--- config.mk ---
export PLATFORM = asap7
export DESIGN_NAME = fft_frame_loader
export DESIGN_NICKNAME = d
export VERILOG_FILES = /design/src/rtl/fft_frame_loader_pkg.sv /design/src/rtl/fft_frame_loader_sample_ram.sv /design/src/rtl/fft_frame_loader.sv
export SDC_FILE = /design/constraint.sdc
export NUM_CORES = 1
export LEC_CHECK = 0
export BUFFER_PORTS_ARGS = -buffer_cell BUFx2_ASAP7_75t_R
export CAP_MARGIN = 20
export CORE_ASPECT_RATIO = 0.5
export CORE_MARGIN = 1
export CORE_UTILIZATION = 30
export CORNER = TC
export DETAILED_ROUTE_END_ITERATION = 6
export PLACE_DENSITY = 0.52
export SYNTH_ARGS = -nofsm -noshare
export SYNTH_HDL_FRONTEND = slang
export SYNTH_HIERARCHICAL = 1
export SYNTH_MINIMUM_KEEP_SIZE = 0
export SYNTH_SLANG_ARGS = --single-unit
--- constraint.sdc ---
# times in ps, capacitances in fF
create_clock -name clk -period 436 [get_ports clk]
set_input_delay 21.8 -clock clk [delete_from_list [all_inputs] [get_ports clk]]
set_output_delay 21.8 -clock clk [all_outputs]
set_load 2 [all_outputs]
--- src/rtl/fft_frame_loader_pkg.sv ---
// atlas_pkg: shared loader FSM states and frame-length constants.
package atlas_pkg;

    localparam int N_2 = 5;
    localparam int N = 2 ** N_2;

    typedef enum logic [2:0] {IDLE, LOAD, START, WAIT_HI, WAIT_LO} loader_state_t;

endpackage

--- src/rtl/fft_frame_loader_sample_ram.sv ---
// sample_ram: ping-pong sample store, one write port and one registered read port.
module sample_ram #(
    parameter int width = 16,
    parameter int aw = 6
) (
    input  logic             clk,
    input  logic             reset,
    input  logic             we,
    input  logic [aw-1:0]    waddr,
    input  logic [width-1:0] wdata,
    input  logic             re,
    input  logic [aw-1:0]    raddr,
    output logic [width-1:0] q
);

    logic [width-1:0] mem [0:2**aw-1];

    always_ff @(posedge clk) begin
        if (we) mem[waddr] <= wdata;
    end

    // Output is forced to zero on cycles without a read so it doubles as the masked rd bus.
    always_ff @(posedge clk) begin
        if (reset) q <= '0;
        else q <= re ? mem[raddr] : '0;
    end

endmodule

--- src/rtl/fft_frame_loader.sv ---
// fft_frame_loader: packs truncated i2s samples into ping-pong frames and streams them to the fft.
module fft_frame_loader
    import atlas_pkg::*;
#(
    parameter int width = 16,
    parameter int N_2 = atlas_pkg::N_2,
    parameter int in_width = 24
) (
    input  logic                clk,
    input  logic                reset,
    input  logic                sample_valid,
    input  logic [in_width-1:0] left,
    input  logic                fft_done,
    output logic                load,
    output logic [width-1:0]    rd,
    output logic                start,
    output logic                busy,
    output logic                overrun
);

    loader_state_t state, state_n;
    logic wr_bank, rd_bank, rd_bank_n, sel_bank;
    logic [N_2-1:0] wr_ptr, rd_ptr, rd_ptr_n, rd_ptr_inc;
    logic [1:0] ready, ready_clr, ready_kept, ready_n;
    logic load_n, start_n, re, enter, frame_end, accept;
    logic [N_2:0] raddr;
    logic unused_lsbs;

    assign unused_lsbs = ^left[in_width-width-1:0];
    assign busy = state != IDLE;
    assign rd_ptr_inc = rd_ptr + N_2'(1);
    assign sel_bank = ~ready[0];
    assign enter = |ready && (state == IDLE || (state == WAIT_LO && !fft_done));
    // A ready-clear on the last load cycle is visible to a frame completing in the same cycle.
    assign ready_kept = ready & ~ready_clr;
    assign frame_end = sample_valid && wr_ptr == '1;
    assign accept = frame_end && !ready_kept[~wr_bank];
    assign ready_n = ready_kept | ({wr_bank, ~wr_bank} & {2{accept}});

    always_comb begin
        state_n = state;
        rd_bank_n = rd_bank;
        rd_ptr_n = rd_ptr;
        load_n = 1'b0;
        start_n = 1'b0;
        re = 1'b0;
        raddr = {rd_bank, rd_ptr_inc};
        ready_clr = 2'b00;
        case (state)
            LOAD: begin
                rd_ptr_n = rd_ptr_inc;
                if (rd_ptr == '1) begin
                    ready_clr = rd_bank ? 2'b10 : 2'b01;
                    start_n = 1'b1;
                    state_n = START;
                end else begin
                    re = 1'b1;
                    load_n = 1'b1;
                end
            end
            START: state_n = WAIT_HI;
            WAIT_HI: state_n = fft_done ? WAIT_LO : WAIT_HI;
            WAIT_LO: state_n = fft_done ? WAIT_LO : IDLE;
            default: state_n = IDLE;
        endcase
        // Issue the first read one cycle ahead so load and rd line up on the first load cycle.
        if (enter) begin
            state_n = LOAD;
            rd_bank_n = sel_bank;
            rd_ptr_n = '0;
            re = 1'b1;
            raddr = {sel_bank, {N_2{1'b0}}};
            load_n = 1'b1;
        end
    end

    always_ff @(posedge clk) begin
        if (reset) begin
            state <= IDLE;
            wr_bank <= 1'b0;
            wr_ptr <= '0;
            ready <= 2'b00;
            rd_bank <= 1'b0;
            rd_ptr <= '0;
            load <= 1'b0;
            start <= 1'b0;
            overrun <= 1'b0;
        end else begin
            state <= state_n;
            rd_bank <= rd_bank_n;
            rd_ptr <= rd_ptr_n;
            ready <= ready_n;
            load <= load_n;
            start <= start_n;
            if (sample_valid) wr_ptr <= wr_ptr + N_2'(1);
            if (accept) wr_bank <= ~wr_bank;
            if (frame_end && !accept) overrun <= 1'b1;
        end
    end

    sample_ram #(.width(width), .aw(N_2 + 1)) u_ram (
        .clk(clk),
        .reset(reset),
        .we(sample_valid),
        .waddr({wr_bank, wr_ptr}),
        .wdata(left[in_width-1 -: width]),
        .re(re),
        .raddr(raddr),
        .q(rd)
    );

endmodule

==> flow_summary.json <==
{
  "outcome": "complete, but fails checks",
  "violations": "setup timing",
  "critical_path_class": "reg2reg",
  "grt.total_usage_pct": 8.388,
  "synth_area_um2": 694.6,
  "timing.fmax_ghz": 2.194,
  "synth.top_cell.area_share_pct": 44.50,
  "grt_pass1_wl_um": 26030,
  "wire_per_inst_um": 3.200,
  "final_cell_mix": "DFFHQNx1, AO21x1, NOR2x1",
  "rsz0062_at_grt": "true",
  "final_nets": 5467,
  "setup_slack_ps": -19.89,
  "port_buffers": 39,
  "drt_first_pass_iters": 6,
  "routed-wl-m4_um": 1462,
  "area_delta_synth_final_pct": 7.935,
  "p_total_mw": 6.563,
  "worst_path_largest_cell_delay_ps": 59,
  "period_share_pct": 104.6,
  "drive_above_1_share_pct": 19.41,
  "drtIter0Drc": 1159,
  "relSlewSlack_pct": 23.24,
  "tightest_slew_ps": 245.6,
  "cts_max_path_buffers": 3,
  "drc": 0,
  "wl_um": 18750,
  "seq_area_frac_synth_pct": 44.50,
  "route.m3.wl_um": 8788,
  "setup_viol": 16,
  "cp_max_fo": 20,
  "htreeDepth": 2,
  "syn_inst": 5461,
  "syn_area_per_cell_um2": 0.1272,
  "post-dp-hpwl_um": 12280,
  "finalHoldViolations": 0,
  "synth_area_leaders": "DFFHQNx1, AO21x1, NOR2x1, NAND2x1, OA211x2",
  "clk_latency_ps": 99,
  "numCtsBuffers": 55,
  "grt_max_degree": 41,
  "ant_nets": 0,
  "yosys_warnings": 33,
  "gp_congestion": 0.5708,
  "io_pins": 48,
  "ys_ff_latch": 1060,
  "crit_path_start_kind": "flip-flop",
  "nFillCells": 10040,
  "start_util_pct": 30.27,
  "cts.clk_slew.worst_paths_ps": 19,
  "worstPathCellList": "NAND2x1, AO221x2, AND2x6, BUFx12f, BUFx3, BUFx3, BUFx6f, NAND2x1, AO33x2, OR4x1, AND5x2, AO32x1",
  "overflow": 0,
  "critPathTopFamily": "simple AND/OR/NAND/NOR gates",
  "diodes": 0,
  "holdWs_ps": 12.18,
  "grt_pass1_vias": 41030,
  "ir_worst_vdd_mv": 4.225,
  "clock-root-buffer": "BUFx16f",
  "hp-class": "in2reg",
  "power_density_nw_per_um2": 8754,
  "crit_path_end_kind": "flip-flop",
  "leakage_nw": 765.8,
  "syn-num-nets": 5489,
  "clock_skew_ps": 13.17,
  "vias": 47880,
  "rows": 125,
  "worstPathArrival_ps": 532,
  "fin_crit_ps": 455.9,
  "core_um2": 2295,
  "cts_tree": "done",
  "path_buf_inv": 4,
  "dieHeight_um": 36.02,
  "mostFrequentLayoutCell": "DFFHQNx1",
  "slew_viol_final": 0,
  "via_per_inst": 8.171,
  "slowest_stage": "DFFHQNx1",
  "chipWidth_um": 70.05,
  "drv_cap": 0,
  "synth_area_leader_cell": "DFFHQNx1",
  "dp_slack_ps": -41.70,
  "cp_data_required_time_ps": 512,
  "routedLengthm2_um": 8291,
  "die-area_um2": 2523,
  "synth.distinct_cells": 40,
  "cts.sinks": 1060
}
## logic make-up after synthesis
| family | Yosys count | share of synthesized area [%] |
|---|---|---|
| compound gates | 1506 | 21.46 |
| xor+xnor | 3 | 0.06927 |
| buf+inv | 838 | 7.710 |
| flops | 1060 | 44.50 |
| simple gates | 2054 | 26.26 |
## registers in the layout (all words and copies together), names as in the netlist
name and count:
wr_bank 1, rd_bank 1, ready 2, overrun 1
load 1, u_ram/mem 1024, u_ram/q 16, rd_ptr 5
wr_ptr 5, state 3, start 1
## cells in the mapped netlist
cell and number:
BUFx4f 7, NOR2x2 1, AO22x1 7, XNOR2x2 2, OR4x1 125, XOR2x2 1, AO21x1 1050, OA21x2 8
AO211x2 1, OA211x2 288, AO33x2 101, BUFx12f 1, BUFx2 441, AND4x1 33, AND2x2 83, AND5x1 5
OAI21x1 7, AOI22x1 6, OA221x2 2, AOI21x1 15, AO221x1 1, OR3x1 25, BUFx6f 7, AO22x2 6
OA22x2 1, NOR2x1 1040, OR2x2 8, AND3x1 29, DFFHQNx1 1060, AOI211x1 2, INVx1 322, OR5x1 1
OAI22x1 1, AND2x4 3, NAND2x1 701, BUFx3 57, AO32x1 7, INVx3 2, AO222x2 3, INVx4 1
## tightest hold or removal path, stage by stage
cell    delay [ps]
BUFx2           16
BUFx2           25
BUFx6f          27
AO21x1          29
## cell type report
cell class                      instances  area [um2]  area share [%]
Clock buffer                           89       29.41           3.923
Clock inverter                         12       1.298          0.1731
Inverter                              325       14.42           1.923
Multi-Input combinational cell       3565       333.5           44.49
Sequential cell                      1060       309.1           41.23
Tap cell                              377       10.99           1.466
Timing Repair Buffer                  431       50.84           6.782
Timing Repair inverter                  1     0.08748         0.01167
## report_power, final
part	switching [mW]	leakage [nW]	internal, mW	total (mW)
registers	0.0913	227	3.06	3.16
logic	0.465	491	0.399	0.865
clock network	1.04	48.1	1.50	2.54
## metrics by stage
step / utilization, % / instance area, um2 / cells / setup TNS (ps)
floorplan: - / 694.6 / 5461 / 0
global placement: 30.74 / 705.2 / 5677 / -517.2
detailed placement: 30.74 / 705.2 / 5677 / -463.7
CTS: 32.36 / 742.5 / 5825 / -18.59
global route: 32.67 / 749.7 / 5860 / -252.1
finish: 32.67 / 749.7 / 5860 / -185.3
## timing repair
action                                  4_1_cts  5_1_grt
endpoints found under the setup margin       16       16
hold buffers                                 35        0
cloned                                        2       11
pin swaps                                    22       39
endpoints found under the hold margin       187        0
setup buffers                                10       24
resized for setup                            45       71
## layer usage
layer	share of wire, %	up-vias	track usage [%]
M2	44	27190	21.60
M3	47	2434	16.75
M7	0	-	0
M6	0	0	0
M1	-	18080	-
M5	1.1	0	0.7880
M4	7.8	173	1.563
## worst paths after layout
path                                           startpoint                          to  slack [ps]  cells past startpoint
worst max-delay path                state[1]$_SDFFE_PP0P_       u_ram/q[9]$_SDFF_PP0_         -20                     12
worst min register to register  u_ram/mem[0][8]$_DFFE_PP_   u_ram/mem[0][8]$_DFFE_PP_          55                      1
worst max register to register      state[1]$_SDFFE_PP0P_       u_ram/q[9]$_SDFF_PP0_         -20                     12
worst min-delay path                             left[21]  u_ram/mem[8][13]$_DFFE_PP_          12                      4
Note: power is estimated with default switching activity, not from simulation.
